This run uses the IHP SG13G2 PDK with a modified .lib file. The gates' delay, capacitance and power values were changed, so the results differ from those of the original IHP SG13G2. The other PDK files (.lef, .gds, wire RC) are unchanged.

### config.mk
export PLATFORM = ihp-sg13g2
export DESIGN_NAME = rnn_host_master_flat
export DESIGN_NICKNAME = d
export VERILOG_FILES = /design/src/rtl/rnn_host_master_if.sv /design/src/rtl/rnn_host_master.sv /design/src/flat_wrapper.sv
export SDC_FILE = /design/constraint.sdc
export NUM_CORES = 1
export LEC_CHECK = 0
export ABC_AREA = 0
export BUFFER_PORTS_ARGS = -buffer_cell sg13g2_buf_1
export CAP_MARGIN = 15
export CORE_ASPECT_RATIO = 0.75
export CORE_MARGIN = 20
export CORE_UTILIZATION = 52
export CTS_CLUSTER_DIAMETER = 80
export CTS_CLUSTER_SIZE = 5
export DETAILED_ROUTE_END_ITERATION = 8
export HOLD_SLACK_MARGIN = 0.05
export LIB_FILES = /design/modified/sg13g2_stdcell_typ_1p20V_25C.lib
export PLACE_DENSITY = 0.8
export SETUP_SLACK_MARGIN = 0.3
export SYNTH_ARGS = -nofsm -noshare
export SYNTH_HDL_FRONTEND = slang
export SYNTH_SLANG_ARGS = --single-unit
### constraint.sdc
create_clock -name clk -period 4.6 [get_ports clk]
set_clock_uncertainty 0.1 [all_clocks]
set_input_delay 0.46 -clock clk [delete_from_list [all_inputs] [get_ports clk]]
set_output_delay 0.46 -clock clk [all_outputs]
set_load 0.01 [all_outputs]
### src/rtl/rnn_host_master_if.sv
// rnn_host_master_if
// Groups the three channels of the rnn host master:
//   cmd_*  command stream in (valid/ready; op, slave address, 32-bit payload)
//   rsp_*  response stream out (valid/ready; error flag, signed 16-bit result)
//   avm_*  Avalon-MM initiator port towards the rnn accelerator slave
// Modport master is the view of rnn_host_master itself. Modport slave is the
// view of whatever surrounds it: command source, response sink and Avalon slave.
interface rnn_host_master_if;
  logic        cmd_valid;
  logic        cmd_ready;
  logic [1:0]  cmd_op;
  logic [2:0]  cmd_addr;
  logic [31:0] cmd_data;

  logic        rsp_valid;
  logic        rsp_ready;
  logic        rsp_err;
  logic [15:0] rsp_data;

  logic [2:0]  avm_address;
  logic        avm_read;
  logic        avm_write;
  logic [31:0] avm_writedata;
  logic [31:0] avm_readdata;
  logic        avm_waitrequest;

  modport master (
    input  cmd_valid, cmd_op, cmd_addr, cmd_data,
    output cmd_ready,
    output rsp_valid, rsp_err, rsp_data,
    input  rsp_ready,
    output avm_address, avm_read, avm_write, avm_writedata,
    input  avm_readdata, avm_waitrequest
  );

  modport slave (
    output cmd_valid, cmd_op, cmd_addr, cmd_data,
    input  cmd_ready,
    input  rsp_valid, rsp_err, rsp_data,
    output rsp_ready,
    input  avm_address, avm_read, avm_write, avm_writedata,
    output avm_readdata, avm_waitrequest
  );
endinterface

### src/rtl/rnn_host_master.sv
// rnn_host_master
// Avalon-MM initiator that runs the rnn accelerator on behalf of a command
// stream. Each command is a parameter write (op 0), a recurrent step (op 1:
// start, then poll the load status until done) or a finish (op 2: dense pass,
// poll the valid status, read the result). Op 3 is reserved and answered with
// an error. Every accepted command produces exactly one response.
// Ports:
//   clk   system clock
//   rst   asynchronous reset, active high
//   busy  high in every state except IDLE
//   bus   rnn_host_master_if.master: cmd_*, rsp_*, avm_* channels
// Parameters:
//   POLL_GAP  idle cycles between a transfer and the following status poll
//   TO_BITS   poll counter width; a command times out after 2**TO_BITS-1
//             polls that did not return the done bit (TO_BITS >= 1)
module rnn_host_master #(
  parameter int unsigned POLL_GAP = 4,
  parameter int unsigned TO_BITS  = 16
) (
  input  logic              clk,
  input  logic              rst,
  output logic              busy,
  rnn_host_master_if.master bus
);

  typedef enum logic [3:0] {
    IDLE, WR_PARAM, WR_START, POLL_LOAD, WR_DENSE,
    POLL_VALID, RD_RESULT, GAP, RSP
  } state_t;

  localparam logic [2:0] ADDR_START  = 3'd0;  // write: kick a recurrent step
  localparam logic [2:0] ADDR_VALID  = 3'd0;  // read: result-valid status
  localparam logic [2:0] ADDR_LOAD   = 3'd1;  // read: step-done status
  localparam logic [2:0] ADDR_DENSE  = 3'd7;  // write: dense pass / read: result

  // Counter value seen while the final permitted poll completes.
  localparam logic [TO_BITS-1:0] POLL_LAST = TO_BITS'(2**TO_BITS - 2);

  localparam int unsigned        GAP_W    = (POLL_GAP > 1) ? $clog2(POLL_GAP) : 1;
  localparam logic [GAP_W-1:0]   GAP_LAST = GAP_W'((POLL_GAP == 0) ? 0 : POLL_GAP - 1);

  state_t              state_q, state_d;
  state_t              resume_q, resume_d;   // where GAP goes when it expires
  logic [2:0]          cmd_addr_q;
  logic [31:0]         cmd_data_q;
  logic [TO_BITS-1:0]  poll_cnt_q;
  logic [GAP_W-1:0]    gap_cnt_q;
  logic                rsp_err_q;
  logic [15:0]         rsp_data_q;

  logic                accept;
  logic                poll_fire;
  logic                timeout;
  logic                capture;
  logic                rsp_take;
  logic [2:0]          avm_address;
  logic                avm_read;
  logic                avm_write;
  logic [31:0]         avm_writedata;
  logic                unused_readdata;

  // With POLL_GAP=0 the gap is skipped and the poll re-issues the next cycle.
  function automatic state_t gap_to(state_t nxt);
    return (POLL_GAP == 0) ? nxt : GAP;
  endfunction

  assign accept = bus.cmd_valid && bus.cmd_ready;

  // NOTE: every signal driven in this block gets a default first, so no path
  // leaves one unassigned and no latch is inferred.
  always_comb begin
    state_d       = state_q;
    resume_d      = resume_q;
    avm_address   = '0;
    avm_read      = 1'b0;
    avm_write     = 1'b0;
    avm_writedata = '0;
    poll_fire     = 1'b0;
    timeout       = 1'b0;
    capture       = 1'b0;
    rsp_take      = 1'b0;

    case (state_q)
      IDLE: begin
        if (accept) begin
          case (bus.cmd_op)
            2'd0:    state_d = WR_PARAM;
            2'd1:    state_d = WR_START;
            2'd2:    state_d = WR_DENSE;
            default: state_d = RSP;
          endcase
        end
      end

      WR_PARAM: begin
        avm_address   = cmd_addr_q;
        avm_write     = 1'b1;
        avm_writedata = cmd_data_q;
        if (!bus.avm_waitrequest) state_d = RSP;
      end

      WR_START: begin
        avm_address = ADDR_START;
        avm_write   = 1'b1;
        if (!bus.avm_waitrequest) begin
          resume_d = POLL_LOAD;
          state_d  = gap_to(POLL_LOAD);
        end
      end

      WR_DENSE: begin
        avm_address = ADDR_DENSE;
        avm_write   = 1'b1;
        if (!bus.avm_waitrequest) begin
          resume_d = POLL_VALID;
          state_d  = gap_to(POLL_VALID);
        end
      end

      POLL_LOAD, POLL_VALID: begin
        avm_address = (state_q == POLL_LOAD) ? ADDR_LOAD : ADDR_VALID;
        avm_read    = 1'b1;
        if (!bus.avm_waitrequest) begin
          poll_fire = 1'b1;
          if (bus.avm_readdata[0]) begin
            state_d = (state_q == POLL_LOAD) ? RSP : RD_RESULT;
          end else if (poll_cnt_q == POLL_LAST) begin
            // Timed out: a FINISH never reaches RD_RESULT.
            timeout = 1'b1;
            state_d = RSP;
          end else begin
            resume_d = state_q;
            state_d  = gap_to(state_q);
          end
        end
      end

      RD_RESULT: begin
        avm_address = ADDR_DENSE;
        avm_read    = 1'b1;
        if (!bus.avm_waitrequest) begin
          capture = 1'b1;
          state_d = RSP;
        end
      end

      GAP: begin
        if (gap_cnt_q == GAP_LAST) state_d = resume_q;
      end

      RSP: begin
        if (bus.rsp_ready) begin
          rsp_take = 1'b1;
          state_d  = IDLE;
        end
      end

      default: state_d = IDLE;
    endcase
  end

  // NOTE: sequential state uses non-blocking assignments so every register
  // samples the pre-edge values of the others regardless of block order.
  always_ff @(posedge clk or posedge rst) begin
    if (rst) begin
      state_q  <= IDLE;
      resume_q <= IDLE;
    end else begin
      state_q  <= state_d;
      resume_q <= resume_d;
    end
  end

  always_ff @(posedge clk or posedge rst) begin
    if (rst) begin
      cmd_addr_q <= '0;
      cmd_data_q <= '0;
      poll_cnt_q <= '0;
      gap_cnt_q  <= '0;
      rsp_err_q  <= 1'b0;
      rsp_data_q <= '0;
    end else begin
      if (accept) begin
        cmd_addr_q <= bus.cmd_addr;
        cmd_data_q <= bus.cmd_data;
        poll_cnt_q <= '0;
        rsp_err_q  <= (bus.cmd_op == 2'd3);
        rsp_data_q <= '0;
      end
      if (poll_fire) poll_cnt_q <= poll_cnt_q + 1'b1;
      if (timeout)   rsp_err_q  <= 1'b1;
      if (capture)   rsp_data_q <= bus.avm_readdata[15:0];
      if (rsp_take) begin
        rsp_err_q  <= 1'b0;
        rsp_data_q <= '0;
      end
      gap_cnt_q <= (state_q == GAP) ? gap_cnt_q + 1'b1 : '0;
    end
  end

  // Bus requests decode straight from the state register, so an asynchronous
  // reset drops avm_read/avm_write immediately, and they stay stable while
  // the slave stalls because the state does not move.
  assign bus.avm_address   = avm_address;
  assign bus.avm_read      = avm_read;
  assign bus.avm_write     = avm_write;
  assign bus.avm_writedata = avm_writedata;

  // Gated with rst so no command is offered while the block is held in reset.
  assign bus.cmd_ready = (state_q == IDLE) && !rst;
  assign bus.rsp_valid = (state_q == RSP);
  assign bus.rsp_err   = rsp_err_q;
  assign bus.rsp_data  = rsp_data_q;
  assign busy          = (state_q != IDLE);

  assign unused_readdata = ^bus.avm_readdata[31:16];

endmodule

### src/flat_wrapper.sv
// flat-port wrapper written by rule: the top's interface ports become plain ports
module rnn_host_master_flat 
#(
  parameter int unsigned POLL_GAP = 4,
  parameter int unsigned TO_BITS  = 16
)
  (clk, rst, busy, bus_cmd_valid, bus_cmd_op, bus_cmd_addr, bus_cmd_data, bus_cmd_ready, bus_rsp_valid, bus_rsp_err, bus_rsp_data, bus_rsp_ready, bus_avm_address, bus_avm_read, bus_avm_write, bus_avm_writedata, bus_avm_readdata, bus_avm_waitrequest);
  rnn_host_master_if bus_i ();
  input  logic clk;
  input  logic rst;
  output logic busy;
  input wire logic [$bits(bus_i.cmd_valid)-1:0] bus_cmd_valid;
  input wire logic [$bits(bus_i.cmd_op)-1:0] bus_cmd_op;
  input wire logic [$bits(bus_i.cmd_addr)-1:0] bus_cmd_addr;
  input wire logic [$bits(bus_i.cmd_data)-1:0] bus_cmd_data;
  output wire logic [$bits(bus_i.cmd_ready)-1:0] bus_cmd_ready;
  output wire logic [$bits(bus_i.rsp_valid)-1:0] bus_rsp_valid;
  output wire logic [$bits(bus_i.rsp_err)-1:0] bus_rsp_err;
  output wire logic [$bits(bus_i.rsp_data)-1:0] bus_rsp_data;
  input wire logic [$bits(bus_i.rsp_ready)-1:0] bus_rsp_ready;
  output wire logic [$bits(bus_i.avm_address)-1:0] bus_avm_address;
  output wire logic [$bits(bus_i.avm_read)-1:0] bus_avm_read;
  output wire logic [$bits(bus_i.avm_write)-1:0] bus_avm_write;
  output wire logic [$bits(bus_i.avm_writedata)-1:0] bus_avm_writedata;
  input wire logic [$bits(bus_i.avm_readdata)-1:0] bus_avm_readdata;
  input wire logic [$bits(bus_i.avm_waitrequest)-1:0] bus_avm_waitrequest;
  assign bus_i.cmd_valid = bus_cmd_valid;
  assign bus_i.cmd_op = bus_cmd_op;
  assign bus_i.cmd_addr = bus_cmd_addr;
  assign bus_i.cmd_data = bus_cmd_data;
  assign bus_cmd_ready = bus_i.cmd_ready;
  assign bus_rsp_valid = bus_i.rsp_valid;
  assign bus_rsp_err = bus_i.rsp_err;
  assign bus_rsp_data = bus_i.rsp_data;
  assign bus_i.rsp_ready = bus_rsp_ready;
  assign bus_avm_address = bus_i.avm_address;
  assign bus_avm_read = bus_i.avm_read;
  assign bus_avm_write = bus_i.avm_write;
  assign bus_avm_writedata = bus_i.avm_writedata;
  assign bus_i.avm_readdata = bus_avm_readdata;
  assign bus_i.avm_waitrequest = bus_avm_waitrequest;
  rnn_host_master #(.POLL_GAP(POLL_GAP), .TO_BITS(TO_BITS)) u_core (.clk(clk), .rst(rst), .busy(busy), .bus(bus_i));
endmodule
### ihp-sg13g2_excerpts/config.mk
# From ihp-sg13g2/config.mk (excerpt)
# A value set with ?= is a default, which the design's own settings replace.
export DONT_USE_CELLS += \
sg13g2_lgcp_1 \
sg13g2_sighold \
sg13g2_slgcp_1 \
sg13g2_dfrbp_2
export IO_PLACER_V ?= Metal2
export IO_PLACER_H ?= Metal3
export CORE_MARGIN ?= 17.5
export PLACE_DENSITY ?= 0.65
export MIN_ROUTING_LAYER    ?= Metal2
export MAX_ROUTING_LAYER    ?= Metal5
### ihp-sg13g2_excerpts/tech.lef
# From ihp-sg13g2/lef/sg13g2_tech.lef (excerpt)
LAYER Metal2
  TYPE ROUTING ;
  DIRECTION VERTICAL ;
  PITCH 0.48 ;
  WIDTH 0.20 ;
END Metal2
LAYER Metal3
  TYPE ROUTING ;
  DIRECTION HORIZONTAL ;
  PITCH 0.42 ;
  WIDTH 0.20 ;
END Metal3
LAYER Metal4
  TYPE ROUTING ;
  DIRECTION VERTICAL ;
  PITCH 0.48 ;
  WIDTH 0.20 ;
END Metal4
LAYER Metal5
  TYPE ROUTING ;
  DIRECTION HORIZONTAL ;
  PITCH 0.42 ;
  WIDTH 0.20 ;
END Metal5
# From ihp-sg13g2/lef/sg13g2_stdcell.lef (excerpt)
SITE CoreSite
  CLASS CORE ;
  SIZE 0.48 BY 3.78 ;
END CoreSite
### ihp-sg13g2_excerpts/setRC.tcl
# From ihp-sg13g2/setRC.tcl (excerpt)
# Resistance in kohm and capacitance in pF, per um of wire. Final timing uses extracted values instead.
set_layer_rc -layer Metal2 -resistance 2.53519E-03 -capacitance 1.69121E-04
set_layer_rc -layer Metal3 -resistance 1.54329E-03 -capacitance 1.82832E-04
set_layer_rc -layer Metal4 -resistance 6.31424E-04 -capacitance 1.66454E-04
set_layer_rc -layer Metal5 -resistance 6.84051E-04 -capacitance 8.57431E-05
set_wire_rc -signal -resistance 2.07259E-03 -capacitance 1.73072E-04
set_wire_rc -clock -resistance 2.48603E-03 -capacitance 1.44812E-04
### ihp-sg13g2_excerpts/modified/cells.lib
/* modified .lib (not the original values) */
/* An excerpt, not the whole library; the values are the modified ones that the flow read. It holds,
   for a selection of cell families, the type with the most instances after synthesis (run 1). Some
   cells of the worst setup path after synthesis (run 1) are included. Delay tables are given for
   some arcs of that path, cut to the rows and columns near its slews and loads. The other tables
   are samples, cut to their first index points. Other cells, attributes and tables are omitted. */
/* /design/modified/sg13g2_stdcell_typ_1p20V_25C.lib (modified) */
library (sg13g2_stdcell_typ_1p20V_25C) {
  delay_model : table_lookup;
  capacitive_load_unit (1,pf);
  leakage_power_unit : "1pW";
  time_unit : "1ns";
  voltage_unit : "1V";
  input_threshold_pct_fall : 50;
  input_threshold_pct_rise : 50;
  nom_voltage : 1.2;
  output_threshold_pct_fall : 50;
  output_threshold_pct_rise : 50;
  slew_lower_threshold_pct_fall : 20;
  slew_lower_threshold_pct_rise : 20;
  slew_upper_threshold_pct_fall : 80;
  slew_upper_threshold_pct_rise : 80;
  power_lut_template (POWER_7x7ds1) {
    variable_1 : input_transition_time;
    variable_2 : total_output_net_capacitance;
  }
  lu_table_template (TIMING_DELAY_7x7ds1) {
    variable_1 : input_net_transition;
    variable_2 : total_output_net_capacitance;
  }
  power_lut_template (passive_POWER_7x1ds1) {
    variable_1 : input_transition_time;
  }
  cell (sg13g2_a21oi_1) {
    area : 9.072;
    cell_leakage_power : 136.228;
    pin (Y) {
      direction : "output";
      function : "!((A1*A2)+B1)";
      timing () {
        related_pin : "A1";
        timing_sense : negative_unate;
        timing_type : combinational;
        cell_rise (TIMING_DELAY_7x7ds1) {
          index_1 ("0.0186, 0.0966");
          index_2 ("0.001, 0.0234");
          values ( \
            "0.0516012, 0.196573", \
            "0.0799126, 0.232278" \
          );
        }
      }
    }
    pin (A1) {
      direction : "input";
      capacitance : 0.00379754;
    }
    pin (A2) {
      direction : "input";
      capacitance : 0.00384236;
    }
    pin (B1) {
      direction : "input";
      capacitance : 0.00362665;
    }
  }
  cell (sg13g2_and2_1) {
    area : 9.072;
    cell_leakage_power : 147.243;
    pin (X) {
      direction : "output";
      function : "(A*B)";
      timing () {
        related_pin : "A";
        timing_sense : positive_unate;
        timing_type : combinational;
        cell_rise (TIMING_DELAY_7x7ds1) {
          index_1 ("0.0186, 0.0966, 0.174");
          index_2 ("0.001, 0.0234, 0.039");
          values ( \
            "0.0828719, 0.168853, 0.223481", \
            "0.123109, 0.210306, 0.26484", \
            "0.149514, 0.237744, 0.29256" \
          );
        }
      }
    }
    pin (A) {
      direction : "input";
      capacitance : 0.00333075;
    }
    pin (B) {
      direction : "input";
      capacitance : 0.00332232;
    }
  }
  cell (sg13g2_buf_1) {
    area : 7.2576;
    cell_leakage_power : 212.912;
    pin (X) {
      direction : "output";
      function : "A";
      timing () {
        related_pin : "A";
        timing_sense : positive_unate;
        timing_type : combinational;
        cell_fall (TIMING_DELAY_7x7ds1) {
          index_1 ("0.3294, 0.6408, 1.263");
          index_2 ("0.039, 0.0648, 0.108");
          values ( \
            "0.309895, 0.387732, 0.517309", \
            "0.367565, 0.445217, 0.574341", \
            "0.444389, 0.522551, 0.651514" \
          );
        }
      }
    }
    pin (A) {
      direction : "input";
      capacitance : 0.00255763;
    }
  }
  cell (sg13g2_dfrbpq_1) {
    area : 48.9888;
    cell_leakage_power : 581.988;
    pin (Q) {
      direction : "output";
      function : "IQ";
      timing () {
        related_pin : "CLK";
        timing_sense : non_unate;
        timing_type : rising_edge;
        cell_rise (TIMING_DELAY_7x7ds1) {
          index_1 ("0.0186, 0.0966, 0.174");
          index_2 ("0.001, 0.0234, 0.039");
          values ( \
            "0.167254, 0.237065, 0.283413", \
            "0.207455, 0.277881, 0.324353", \
            "0.234921, 0.305218, 0.351678" \
          );
        }
      }
    }
    pin (CLK) {
      direction : "input";
      capacitance : 0.00265889;
      internal_power () {
        rise_power (passive_POWER_7x1ds1) {
          index_1 ("0.0186, 0.0966");
          values ( \
            "0.00751182, 0.00724914" \
          );
        }
      }
    }
    pin (D) {
      direction : "input";
      capacitance : 0.00136284;
    }
    pin (RESET_B) {
      direction : "input";
      capacitance : 0.00488319;
    }
    ff (IQ,IQN) {
      clear : "RESET_B'";
      clocked_on : "CLK";
      next_state : "D";
    }
  }
  cell (sg13g2_inv_1) {
    area : 5.4432;
    cell_leakage_power : 111.516;
    pin (Y) {
      direction : "output";
      function : "!(A)";
      timing () {
        related_pin : "A";
        timing_sense : negative_unate;
        timing_type : combinational;
        cell_rise (TIMING_DELAY_7x7ds1) {
          index_1 ("0.0186, 0.0966");
          index_2 ("0.18, 0.3");
          values ( \
            "0.948257, 1.55457", \
            "1.03129, 1.63641" \
          );
        }
        cell_fall (TIMING_DELAY_7x7ds1) {
          index_1 ("0.0186, 0.0966");
          index_2 ("0.001, 0.0234");
          values ( \
            "0.0363874, 0.132031", \
            "0.0726221, 0.215666" \
          );
        }
      }
    }
    pin (A) {
      direction : "input";
      capacitance : 0.00275275;
    }
  }
  cell (sg13g2_mux2_1) {
    area : 18.144;
    cell_leakage_power : 312.851;
    pin (X) {
      direction : "output";
      function : "(!S*A0)+(S*A1)";
      timing () {
        related_pin : "A0";
        timing_sense : positive_unate;
        timing_type : combinational;
        cell_rise (TIMING_DELAY_7x7ds1) {
          index_1 ("0.0966, 0.174, 0.3294");
          index_2 ("0.001, 0.0234, 0.039");
          values ( \
            "0.205147, 0.332252, 0.411944", \
            "0.248439, 0.377144, 0.457093", \
            "0.31092, 0.442193, 0.52169" \
          );
        }
      }
      internal_power () {
        related_pin : "S";
        rise_power (POWER_7x7ds1) {
          index_1 ("0.0186, 0.0966");
          index_2 ("0.001, 0.0234, 0.039");
          values ( \
            "0.00989368, 0.0103085, 0.0103385", \
            "0.00979412, 0.0101879, 0.0102516" \
          );
        }
      }
    }
    pin (A0) {
      direction : "input";
      capacitance : 0.00283616;
    }
    pin (A1) {
      direction : "input";
      capacitance : 0.0029423;
    }
    pin (S) {
      direction : "input";
      capacitance : 0.00515132;
    }
  }
  cell (sg13g2_nand2_1) {
    area : 7.2576;
    cell_leakage_power : 90.1826;
    pin (Y) {
      direction : "output";
      function : "!(A*B)";
      timing () {
        related_pin : "B";
        timing_sense : negative_unate;
        timing_type : combinational;
        cell_rise (TIMING_DELAY_7x7ds1) {
          index_1 ("0.0966, 0.174, 0.3294");
          index_2 ("0.001, 0.0234, 0.039");
          values ( \
            "0.0867128, 0.221565, 0.295502", \
            "0.109457, 0.279046, 0.360972", \
            "0.139526, 0.369103, 0.471445" \
          );
        }
      }
      internal_power () {
        related_pin : "B";
        rise_power (POWER_7x7ds1) {
          index_1 ("0.0186, 0.0966");
          index_2 ("0.001, 0.0234, 0.039");
          values ( \
            "0.00193733, 0.00208386, 0.00205935", \
            "0.00178582, 0.00194866, 0.00195382" \
          );
        }
      }
    }
    pin (A) {
      direction : "input";
      capacitance : 0.00386715;
    }
    pin (B) {
      direction : "input";
      capacitance : 0.00399068;
    }
  }
  cell (sg13g2_nand3_1) {
    area : 9.072;
    pin (Y) {
      direction : "output";
      function : "!(A*B*C)";
      timing () {
        related_pin : "A";
        timing_sense : negative_unate;
        timing_type : combinational;
        cell_fall (TIMING_DELAY_7x7ds1) {
          index_1 ("1.263, 2.5074");
          index_2 ("0.001, 0.0234");
          values ( \
            "0.311492, 0.882976", \
            "0.423069, 1.18306" \
          );
        }
      }
    }
    pin (A) {
      direction : "input";
      capacitance : 0.00385889;
    }
    pin (B) {
      direction : "input";
      capacitance : 0.00403272;
    }
    pin (C) {
      direction : "input";
      capacitance : 0.00399209;
    }
  }
  cell (sg13g2_nor2_1) {
    area : 7.2576;
    cell_leakage_power : 146.775;
    pin (Y) {
      direction : "output";
      function : "!(A+B)";
      timing () {
        related_pin : "A";
        timing_sense : negative_unate;
        timing_type : combinational;
        cell_rise (TIMING_DELAY_7x7ds1) {
          index_1 ("0.0186, 0.0966, 0.174");
          index_2 ("0.001, 0.0234, 0.039");
          values ( \
            "0.0557907, 0.22998, 0.349386", \
            "0.0872621, 0.271373, 0.391181", \
            "0.104362, 0.307491, 0.428827" \
          );
        }
      }
    }
    pin (A) {
      direction : "input";
      capacitance : 0.00304068;
    }
    pin (B) {
      direction : "input";
      capacitance : 0.00291906;
    }
  }
  cell (sg13g2_o21ai_1) {
    area : 9.072;
    cell_leakage_power : 191.226;
    pin (Y) {
      direction : "output";
      function : "!((A1+A2)*B1)";
      timing () {
        related_pin : "A1";
        timing_sense : negative_unate;
        timing_type : combinational;
        cell_rise (TIMING_DELAY_7x7ds1) {
          index_1 ("0.0186, 0.0966");
          index_2 ("0.001, 0.0234, 0.039");
          values ( \
            "0.104941, 0.351094, 0.519645", \
            "0.149697, 0.40197, 0.570965" \
          );
        }
      }
    }
    pin (A1) {
      direction : "input";
      capacitance : 0.00323669;
    }
    pin (A2) {
      direction : "input";
      capacitance : 0.00320698;
    }
    pin (B1) {
      direction : "input";
      capacitance : 0.00308124;
    }
  }
  cell (sg13g2_or2_1) {
    area : 9.072;
    cell_leakage_power : 162.002;
    pin (X) {
      direction : "output";
      function : "(A+B)";
      timing () {
        related_pin : "A";
        timing_sense : positive_unate;
        timing_type : combinational;
        cell_rise (TIMING_DELAY_7x7ds1) {
          index_1 ("0.0186, 0.0966, 0.174");
          index_2 ("0.001, 0.0234, 0.039");
          values ( \
            "0.0817317, 0.177394, 0.240372", \
            "0.135619, 0.232041, 0.295095", \
            "0.170371, 0.268053, 0.331048" \
          );
        }
      }
    }
    pin (A) {
      direction : "input";
      capacitance : 0.00229594;
    }
    pin (B) {
      direction : "input";
      capacitance : 0.00213632;
    }
  }
  cell (sg13g2_xnor2_1) {
    area : 14.5152;
    cell_leakage_power : 188.924;
    pin (Y) {
      direction : "output";
      function : "!(A^B)";
      timing () {
        related_pin : "A";
        timing_sense : non_unate;
        timing_type : combinational;
        cell_rise (TIMING_DELAY_7x7ds1) {
          index_1 ("0.0186, 0.0966, 0.174");
          index_2 ("0.001, 0.0234");
          values ( \
            "0.0815942, 0.279622", \
            "0.122907, 0.327875", \
            "0.148571, 0.369551" \
          );
        }
      }
    }
    pin (A) {
      direction : "input";
      capacitance : 0.00618397;
    }
    pin (B) {
      direction : "input";
      capacitance : 0.00559714;
    }
  }
}
(results with the modified .lib)
### Cells and area after synthesis (run 1), for the excerpt's cell types

Cells by type:

| cell | count | total area (µm²) |
|---|---|---|
| dfrbpq_1 | 77 | 3,772.1 |
| nand2_1 | 55 | 399.2 |
| mux2_1 | 39 | 707.6 |
| o21ai_1 | 36 | 326.6 |
| and2_1 | 35 | 317.5 |
| nor2_1 | 17 | 123.4 |
| a21oi_1 | 13 | 117.9 |
| inv_1 | 13 | 70.8 |
| buf_1 | 12 | 87.1 |
| nand3_1 | 10 | 90.7 |
| xnor2_1 | 3 | 43.5 |
| or2_1 | 3 | 27.2 |
| other types (17) | 62 | 702.2 |
| all cells | 375 | 6,785.9 |

### Cell delays on the worst setup path before layout (run 1)

Ideal clock, no wire load.

| start of the path | value |
|---|---|
| kind | input -> register |
| arrival at the input port | 0.4600 ns |

Arcs:

| cell | timing arc | edge in and out | input slew (ns) | load capacitance (pF) | arc delay (ns) |
|---|---|---|---|---|---|
| inv_1 | A->Y | fall->rise | 0.0000 | 0.3877 | 1.9785 |
| nand3_1 | A->Y | rise->fall | 2.8623 | 0.0097 | 0.7704 |
| buf_1 | A->X | fall->fall | 0.7212 | 0.0445 | 0.3940 |
| nand2_1 | B->Y | fall->rise | 0.2018 | 0.0029 | 0.1300 |
| mux2_1 | A0->X | rise->rise | 0.0968 | 0.0028 | 0.2155 |
| inv_1 | A->Y | rise->fall | 0.0617 | 0.0014 | 0.0584 |

| end of the path | value |
|---|---|
| arrival time | 4.0068 ns |
| data required time | 4.3679 ns |
| slack | 0.3611 ns |

(results with the modified .lib)
==> impl_metrics.ini, run 1 <==
[timing]
rsz0062_at_grt = false
fin_hold_ws_ps = 107.1
fmax_mhz = 338.4
period_needed_ps = 2955
report.final.slew_viol_count = 0
setup_tns_ps = 0
setup_violations = 0
tightest_slew_ps = 758.7
hold_viol_final = 0
relSlewSlack_pct = 69.74
setup_ws_ps = 1645
timing.final.crit_share_pct = 64.25
drv_fanout = 1

[drt]
highest_layer = Metal4
drt-metal2-wl_mm = 7.221
metal4WireLength_um = 286
via_per_inst = 6.126
ant_nets = 0
drt-pass1-iter-count = 4
first_iter_violations = 176
drc = 0
num_vias = 3216
wl_per_cell_um = 26.62
wl_mm = 13.97
wl_metal3_mm = 6.465

[placement]
place_inst = 505
dp.final_hpwl_mm = 10.98
dp_slack_ps = 1736
portBuffers = 114
gp_congestion = 0.5036

[cells_and_area]
antenna_cells = 0
synthToLayoutAreaGrowth_pct = 19.52
filler_cell_count = 583
final_cells = 525
nets = 598
mostFrequentLayoutCells = buf_1 (149), dfrbpq_1 (77), nand2_1 (55)
drive_gt1_share_pct = 3.810
multi_input_area_um2 = 2778
final_util_pct = 65.26
mostFrequentLayoutCell = buf_1
seqCellArea_um2 = 3772

[job]
drv_cap = 0

[yosys]
synth_nets = 449
ys_ff_latch = 77
syn_area_per_cell_um2 = 18.10
yosys_warnings = 1
synth_top_flop_cell = dfrbpq_1
synth_cell_types = 29
synth-seq-area-share_pct = 55.59
syn_inst = 375
syn_area_um2 = 6786

[power]
p_int_mw = 1.352
p_per_area_nw_per_um2 = 242.4
p_leak_nw = 349.9
seqPwrFrac_pct = 48.5
p_sw_mw = 0.6136
swShare_pct = 31.22
power_frac_comb_pct = 29.7
vdd_drop_max_mv = 4.408
clkPwrFrac_pct = 21.8

[global_route]
grtUsageTotal_pct = 7.884
grt_antenna_before_repair = 0
grt_pass1_vias = 3289
grt_pass1_wl_mm = 21.43
grt_max_degree = 17
gr-total-overflow = 0

[clock_tree]
clock_path_buffers = 2
clock-sinks = 77
cts_setup_buffers = 0
cts_made_buffers = 17
htreeDepth = 4
clock_latency_ps = 500
root_buffer = buf_4
post_cts_resized = 0
clk_pin_slew_ps = 50
cts_tree = done
cts_hold_buf = 0

[worst_setup_path]
startpoint_type = flop
required_ps = 4040
critical_path_class = flop to primary output
path_cells = nand2b_1 -> nor3_1 -> buf_1 -> buf_1 -> and2_1 -> buf_1
path_max_fanout = 8
crit_top_cell = buf_1
arrival_ps = 2400
max_stage_delay_ps = 420
cp-end-kind = primary output
critPathSlowestCell = nor3_1

[floorplanning]
fp.dieW_um = 171.9
core_um2 = 12430
die-area_um2 = 23880
start_util_pct = 54.60
taps = 0
num_io_pins = 131
fp.dieH_um = 138.9
placementRows = 25

[outcome]
violations = fanout limit
outcome = complete, but fails checks

[worst_hold_path]
hp-class = input pin to flop
-- synthesized netlist by cell type (all sizes together), types with 4 or more instances --
cell    instances  area share (%)
inv            13             1.0
a21oi          13             1.7
a221oi          4            0.86
nor4            7             1.3
nand3          10             1.3
a21o            4            0.75
buf            19             2.4
nand2          55             5.9
nand2b          7            0.94
and2           35             4.7
nor3           14             2.0
o21ai          36             4.8
dfrbpq         77              56
nand4           4            0.64
mux2           39              10
nor2           18             2.0
-- critical path: cells and delay by family, from the launching register on --
family / cells / cell delay, ps
buf+inv: 3 / 800
flops: 1 / 270
simple gates: 3 / 820
-- path summary, 6_finish.rpt --
kind	endpoint	slack (ps)	start	depth (start not counted)
min reg2reg	u_core.gap_cnt_q[0]	260	u_core.gap_cnt_q[0]	1
min in group asynchronous	u_core.state_q[2]	330	rst	2
min	u_core.bus.rsp_data[6]	110	bus_avm_readdata[6]	3
max reg2reg	u_core.poll_cnt_q[14]	1840	u_core.state_q[1]	6
max in group asynchronous	u_core.bus.rsp_data[12]	2760	rst	6
max	bus_avm_writedata[1]	1640	u_core.state_q[1]	6
-- per-stage QoR --
stage          area [um2]  power (mW)
3_5_place_dp         7702       1.543
2_1_floorplan        6786       1.348
5_1_grt              8110       2.076
6_report             8110       1.966
3_3_place_gp         7702       1.518
4_1_cts              8110       1.974
-- power by group through the flow --
stage               Clock, mW  Sequential, mW  Combinational (mW)
floorplan                   0           0.948               0.400
global placement            0           0.953               0.566
detailed placement          0           0.962               0.582
CTS                     0.434           0.953               0.587
global route            0.458           0.971               0.647
finish                  0.428           0.954               0.584
-- flip-flops by register name, indices dropped and copies added (netlist names) --
register	count
u_core.cmd_data_q	32
u_core.bus.rsp_data	16
u_core.poll_cnt_q	16
u_core.state_q	4
u_core.cmd_addr_q	3
u_core.resume_q	3
u_core.gap_cnt_q	2
u_core.bus.rsp_err	1
-- kinds of logic after synthesis --
kind of cell | share of synthesized area (%)
simple gates | 21.07
flops | 55.59
compound gates | 8.155
mux | 10.43
buf+inv | 3.476
xor+xnor | 1.283
-- metal layers --
layer	vias up	global-route usage, %
Metal5	-	0
Metal2	1521	18.95
Metal3	56	13.15
Metal4	0	0
Metal1	1639	-
-- final cells by class --
| class | count | share of cell area, % |
|---|---|---|
| clock buffers | 17 | 4.832 |
| clock inverters | 3 | 0.2013 |
| inverters | 13 | 0.8725 |
| multi-input cells | 266 | 34.25 |
| flip-flops and latches | 77 | 46.51 |
| repair buffers | 149 | 13.33 |
Note: power is estimated with default switching activity, not from simulation.
==> run 2, diff against run 1 <==
--- a/config.mk
+++ b/config.mk
@@ -5,18 +5,18 @@
 export SDC_FILE = /design/constraint.sdc
 export NUM_CORES = 1
 export LEC_CHECK = 0
-export ABC_AREA = 0
+export ABC_AREA = 1
 export BUFFER_PORTS_ARGS = -buffer_cell sg13g2_buf_1
 export CAP_MARGIN = 15
 export CORE_ASPECT_RATIO = 0.75
 export CORE_MARGIN = 20
-export CORE_UTILIZATION = 52
+export CORE_UTILIZATION = 47
 export CTS_CLUSTER_DIAMETER = 80
 export CTS_CLUSTER_SIZE = 5
 export DETAILED_ROUTE_END_ITERATION = 8
 export HOLD_SLACK_MARGIN = 0.05
 export LIB_FILES = /design/modified/sg13g2_stdcell_typ_1p20V_25C.lib
-export PLACE_DENSITY = 0.8
+export PLACE_DENSITY = 0.76
 export SETUP_SLACK_MARGIN = 0.3
 export SYNTH_ARGS = -nofsm -noshare
 export SYNTH_HDL_FRONTEND = slang
==> constraint.sdc (replaced) <==
create_clock -name clk -period 2.5 [get_ports clk]
set_clock_uncertainty 0.1 [all_clocks]
set_input_delay 0.25 -clock clk [delete_from_list [all_inputs] [get_ports clk]]
set_output_delay 0.25 -clock clk [all_outputs]
set_load 0.01 [all_outputs]
(results with the modified .lib)
==> impl_metrics.ini, run 2 <==
[cells_and_area]
mostFrequentLayoutCell = buf_1
drive_gt1_share_pct = 7.381
largest_register = u_core.cmd_data_q
largest_reg_flops = 32
synthToLayoutAreaGrowth_pct = 40.62
nets = 764
antenna_cells = 0
mostFrequentLayoutCells = buf_1 (154), nor2_1 (102), inv_1 (97)
filler_cell_count = 614

[drt]
drc = 0
ant_nets = 0
num_vias = 3739
wl_metal3_mm = 7.091
first_iter_violations = 277
wl_mm = 15.45
drt-pass1-iter-count = 4
via_per_inst = 5.411
drt-metal2-wl_mm = 8.111
wl_per_cell_um = 22.36
metal4WireLength_um = 245

[timing]
period_needed_ps = 2086
report.final.slew_viol_count = 0
hold_viol_final = 0
timing.final.crit_share_pct = 83.42
tightest_slew_ps = 442.8
rsz0062_at_grt = true
fmax_mhz = 479.5
setup_tns_ps = 0
setup_violations = 0
relSlewSlack_pct = 82.34
drv_fanout = 1

[power]
p_sw_mw = 1.283
p_per_area_nw_per_um2 = 438.4
p_leak_nw = 401.3
p_int_mw = 2.927
vdd_drop_max_mv = 3.757
swShare_pct = 30.47
power_frac_comb_pct = 28.0
total_power_mw = 4.210
seqPwrFrac_pct = 40.6
clkPwrFrac_pct = 31.4

[yosys]
yosys_warnings = 1
synth_nets = 540
synthTopCellsByArea = dfrbpq_1 (55%), nor2_1 (11%), inv_1 (7.8%)
synth_top_area_share_pct = 55.24
synth_common_cells = nor2_1 (107), inv_1 (98), dfrbpq_1 (77)
syn_area_um2 = 6829
yosysTopAreaCell = dfrbpq_1
syn_inst = 466
syn_area_per_cell_um2 = 14.66
synth_cell_types = 26
synth_top_flop_cell = dfrbpq_1
ys_ff_latch = 77
synth.most_common_cell = nor2_1
synth-seq-area-share_pct = 55.24

[clock_tree]
clock-sinks = 77
clk_pin_slew_ps = 40
clock_latency_ps = 440
cts_tree = done
root_buffer = buf_8
clock_path_buffers = 2
cts_made_buffers = 17
htreeDepth = 4

[floorplanning]
taps = 0
placementRows = 26
fp.dieH_um = 144.4
start_util_pct = 50.09
die-area_um2 = 25870
core_um2 = 13630
fp.dieW_um = 179.2
num_io_pins = 131

[global_route]
grt_pass1_vias = 3765
grtUsageTotal_pct = 7.922
gr-total-overflow = 0
grt_max_degree = 17
grt_antenna_before_repair = 0
grt_pass1_wl_mm = 23.59

[outcome]
outcome = complete, but fails checks
violations = fanout limit

[worst_setup_path]
cp-end-kind = flop
r2r_setup_slack_ps = 410
required_ps = 2690
startpoint_type = flop
arrival_ps = 2280
critical_path_class = flop to flop
path_max_fanout = 7

[placement]
portBuffers = 114
gp_congestion = 0.5609
dp.final_hpwl_mm = 11.40

[job]
drv_cap = 0

[worst_hold_path]
hp-class = input pin to flop
run 2: changes by cell type after synthesis, sizes merged, moves of 23 or more:
cell   change
mux2      -36
and2      -33
a21oi     +43
nor2      +93
inv       +86
a22oi     +26
nand2     -23
o21ai     -33
run 2: cell families after synthesis:
| group | share of synthesized area, % |
|---|---|
| muxes | 0.7971 |
| AOI/OAI and AO/OA | 12.77 |
| xor gates and xnor gates | 0.6377 |
| DFF | 55.24 |
| buffers and inverters | 9.699 |
| and+or+nand+nor | 20.86 |
run 2: worst paths after layout:
check,startpoint,end,depth (start not counted)
max reg2reg,u_core.state_q[2],u_core.poll_cnt_q[12],10
max,u_core.state_q[2],u_core.poll_cnt_q[12],10
max in group asynchronous,rst,u_core.cmd_data_q[11],5
min in group asynchronous,rst,u_core.cmd_addr_q[0],2
min reg2reg,u_core.gap_cnt_q[0],u_core.gap_cnt_q[0],1
min,bus_avm_readdata[0],u_core.bus.rsp_data[0],3
run 2: repair_timing:
action | in CTS | in global routing
pin swaps | 0 | 3
resized for setup | 6 | 15
endpoints found under the hold margin | 50 | 0
hold buffers | 50 | 0
setup endpoints to repair | 36 | 85
setup buffers | 2 | 16
run 2: power by group through the flow:
| stage | Sequential (mW) | Combinational [mW] | Clock (mW) |
|---|---|---|---|
| after global routing | 1.74 | 1.32 | 1.38 |
| after global placement | 1.71 | 1.03 | 0 |
| after detailed placement | 1.72 | 1.07 | 0 |
| final | 1.71 | 1.18 | 1.32 |
| after CTS | 1.71 | 1.13 | 1.34 |
| after floorplan | 1.71 | 0.674 | 0 |
run 2: routing by layer:
layer   track usage [%]  share of wire (%)  up-vias
Metal1                -                  -     1973
Metal4                0                1.6        0
Metal5                0                  0        -
Metal2            18.77                 53     1703
Metal3            13.39                 46       63
run 2: stage by stage:
| stage | util, % | instance area, um2 | hold slack, ps | setup slack [ps] | instances |
|---|---|---|---|---|---|
| 5_1_grt | 70.44 | 9604 | 82.20 | 212.2 | 691 |
| 3_3_place_gp | 57.40 | 7826 | 180.6 | 322.9 | 603 |
| 6_report | 70.44 | 9604 | 78.06 | 414.5 | 691 |
| 3_5_place_dp | 57.40 | 7826 | 188.7 | 272.7 | 603 |
| 4_1_cts | 69.23 | 9439 | 63.04 | 275.2 | 675 |
| 2_1_floorplan | - | 6835 | 166.3 | 665.3 | 466 |
run 2: worst max-delay path: stages (launching register included):
cell and delay [ps]:
dfrbpq_1 280, inv_1 100, nor3_1 200, nor2_2 180, nor2_2 150, inv_1 160
nor2_2 150, buf_2 210, buf_2 190, nand3_1 140, o21ai_1 90
run 2: layout make-up:
cell class	instances	area (um2)	area share [%]
inverter	99	558.8	5.819
clock buffer	17	749.3	7.803
clock inverter	3	16.33	0.1700
timing repair buffer	219	2087	21.73
sequential	77	3772	39.28
multi-input combinational	276	2420	25.20
==> run 3, diff against run 2 <==
--- a/config.mk
+++ b/config.mk
@@ -10,13 +10,13 @@
 export CAP_MARGIN = 15
 export CORE_ASPECT_RATIO = 0.75
 export CORE_MARGIN = 20
-export CORE_UTILIZATION = 47
+export CORE_UTILIZATION = 52
 export CTS_CLUSTER_DIAMETER = 80
 export CTS_CLUSTER_SIZE = 5
 export DETAILED_ROUTE_END_ITERATION = 8
 export HOLD_SLACK_MARGIN = 0.05
 export LIB_FILES = /design/modified/sg13g2_stdcell_typ_1p20V_25C.lib
-export PLACE_DENSITY = 0.76
+export PLACE_DENSITY = 0.8
 export SETUP_SLACK_MARGIN = 0.3
 export SYNTH_ARGS = -nofsm -noshare
 export SYNTH_HDL_FRONTEND = slang
==> constraint.sdc (replaced) <==
create_clock -name clk -period 2.15 [get_ports clk]
set_clock_uncertainty 0.1 [all_clocks]
set_input_delay 0.215 -clock clk [delete_from_list [all_inputs] [get_ports clk]]
set_output_delay 0.215 -clock clk [all_outputs]
set_load 0.01 [all_outputs]
(results with the modified .lib)
==> impl_metrics.ini, run 3 (same netlist as run 2, synthesis figures left out) <==
[outcome]
outcome = complete, but fails checks
violations = fanout limit

[floorplanning]
fp.dieH_um = 139.3
core_um2 = 12470
num_io_pins = 131
taps = 0
fp.dieW_um = 172.3
die-area_um2 = 24000
placementRows = 25
start_util_pct = 54.75

[worst_setup_path]
path_cells = nor2_2 -> inv_2 -> nor2_2 -> buf_2 -> buf_8 -> a221oi_1 -> inv_1 -> buf_2
timing.rr.start = u_core.state_q[1]
arrival_ps = 1810
required_ps = 1840
cp-startpoint = u_core.state_q[2]
max_stage_delay_ps = 230
critical_path_class = flop to primary output
path_max_fanout = 5
startpoint_type = flop
r2r_setup_slack_ps = 180
cp-end-kind = primary output
crit_family = buffers and inverters
cp_num_buf_inv = 5
critPathSlowestCell = dfrbpq_2

[power]
clkPwrFrac_pct = 18.9
p_int_mw = 3.190
vdd_drop_max_mv = 6.276
p_per_area_nw_per_um2 = 476.3
swShare_pct = 36.29
p_sw_mw = 1.817
seqPwrFrac_pct = 40.5
p_leak_nw = 334.4
power_frac_comb_pct = 40.6

[timing]
timing.final.crit_share_pct = 98.71
tightest_slew_ps = 348.2
report.final.slew_viol_count = 0
rsz0062_at_grt = true
fmax_mhz = 471.2
period_needed_ps = 2122
setup_violations = 0
drv_fanout = 1
fin_hold_ws_ps = 115.9
setup_tns_ps = 0
hold_viol_final = 0
relSlewSlack_pct = 86.12

[cells_and_area]
largest_register = u_core.cmd_data_q
final_cells = 720
mostFrequentLayoutCells = buf_1 (113), inv_1 (89), dfrbpq_1 (73)
filler_cell_count = 366
antenna_cells = 0
mostFrequentLayoutCell = buf_1
nets = 793
largest_reg_flops = 32
drive_gt1_share_pct = 30.69
synthToLayoutAreaGrowth_pct = 53.93

[placement]
dp.final_hpwl_mm = 11.19
portBuffers = 114
place_inst = 612
gp_congestion = 0.5765

[clock_tree]
clk_pin_slew_ps = 50
root_buffer = buf_4
clock_latency_ps = 510
clock_path_buffers = 2
cts_tree = done
clock-sinks = 77
htreeDepth = 4
cts_made_buffers = 17

[drt]
wl_mm = 22.72
num_vias = 4636
ant_nets = 0
drt-pass1-iter-count = 4
wl_per_cell_um = 31.55
wl_metal3_mm = 8.162
first_iter_violations = 580
drt-metal2-wl_mm = 11.62
metal4WireLength_mm = 2.903
via_per_inst = 6.439
drc = 0

[global_route]
gr-total-overflow = 0
grt_antenna_before_repair = 0
grt_max_degree = 17
grtUsageTotal_pct = 10.30
grt_pass1_vias = 4107
grt_pass1_wl_mm = 27.77

[job]
drv_cap = 0

[worst_hold_path]
hp-class = input pin to flop
min_from = bus_avm_waitrequest
[run 3: cell count changes in the layout (fill, tap and decap cells not counted), sizes merged]
cell         change
dlygate4sd3      +2
buf             +27
[run 3: layout make-up]
| type | count | area (um2) | area share (%) |
|---|---|---|---|
| Clock buffer | 17 | 391.9 | 3.728 |
| Clock inverter | 3 | 16.33 | 0.1553 |
| Inverter | 99 | 584.2 | 5.557 |
| Multi-Input combinational cell | 276 | 2785 | 26.49 |
| Sequential cell | 77 | 3779 | 35.95 |
| Timing Repair Buffer | 248 | 2956 | 28.12 |
[run 3: layer usage]
layer | share of wire, % | track usage (%) | vias to the layer above
Metal4 | 13 | 1.237 | 10
Metal1 | - | - | 2032
Metal3 | 36 | 14.99 | 397
Metal2 | 51 | 26.30 | 2197
Metal5 | 0.14 | 0 | -
[run 3: per-stage QoR]
step | power (mW) | setup slack, ps | util, % | instance area [um2]
finish | 5.008 | 27.70 | 84.28 | 10510
global route | 5.239 | -117.7 | 84.28 | 10510
CTS | 4.460 | 144.1 | 77.03 | 9609
detailed placement | 3.263 | 119.4 | 63.30 | 7896
global placement | 3.208 | 138.1 | 63.30 | 7896
floorplan | 2.773 | 315.3 | - | 6835
[run 3: final timing paths]
kind / cells after the start / end
max: 8 / bus_avm_address[0]
min: 3 / u_core.resume_q[1]
max reg2reg: 11 / u_core.poll_cnt_q[9]
min reg2reg: 1 / u_core.gap_cnt_q[0]
max in group asynchronous: 6 / u_core.cmd_data_q[8]
min in group asynchronous: 3 / u_core.cmd_addr_q[2]
[run 3: timing repair]
| action | 4_1_cts | 5_1_grt |
|---|---|---|
| hold buffers | 52 | 0 |
| endpoints found under the hold margin | 52 | 0 |
| pin swaps | 6 | 18 |
| endpoints found under the setup margin | 96 | 115 |
| resized for setup | 90 | 139 |
| setup buffers | 16 | 20 |
[run 3: worst reg2reg max path, stage delays in order (launching register included)]
cell,delay (ps)
dfrbpq_2,230
buf_1,160
nor3_2,180
nor2_2,100
nor2_2,110
buf_2,160
inv_2,90
nor2_2,140
nor2_2,170
buf_2,160
a22oi_1,140
inv_1,120
[run 3: power by group through the flow]
stage | Combinational (mW) | Clock (mW) | Sequential (mW)
CTS | 1.56 | 0.916 | 1.98
global placement | 1.22 | 0 | 1.99
detailed placement | 1.27 | 0 | 2.00
finish | 2.03 | 0.948 | 2.03
global route | 2.19 | 0.999 | 2.05
floorplan | 0.783 | 0 | 1.99
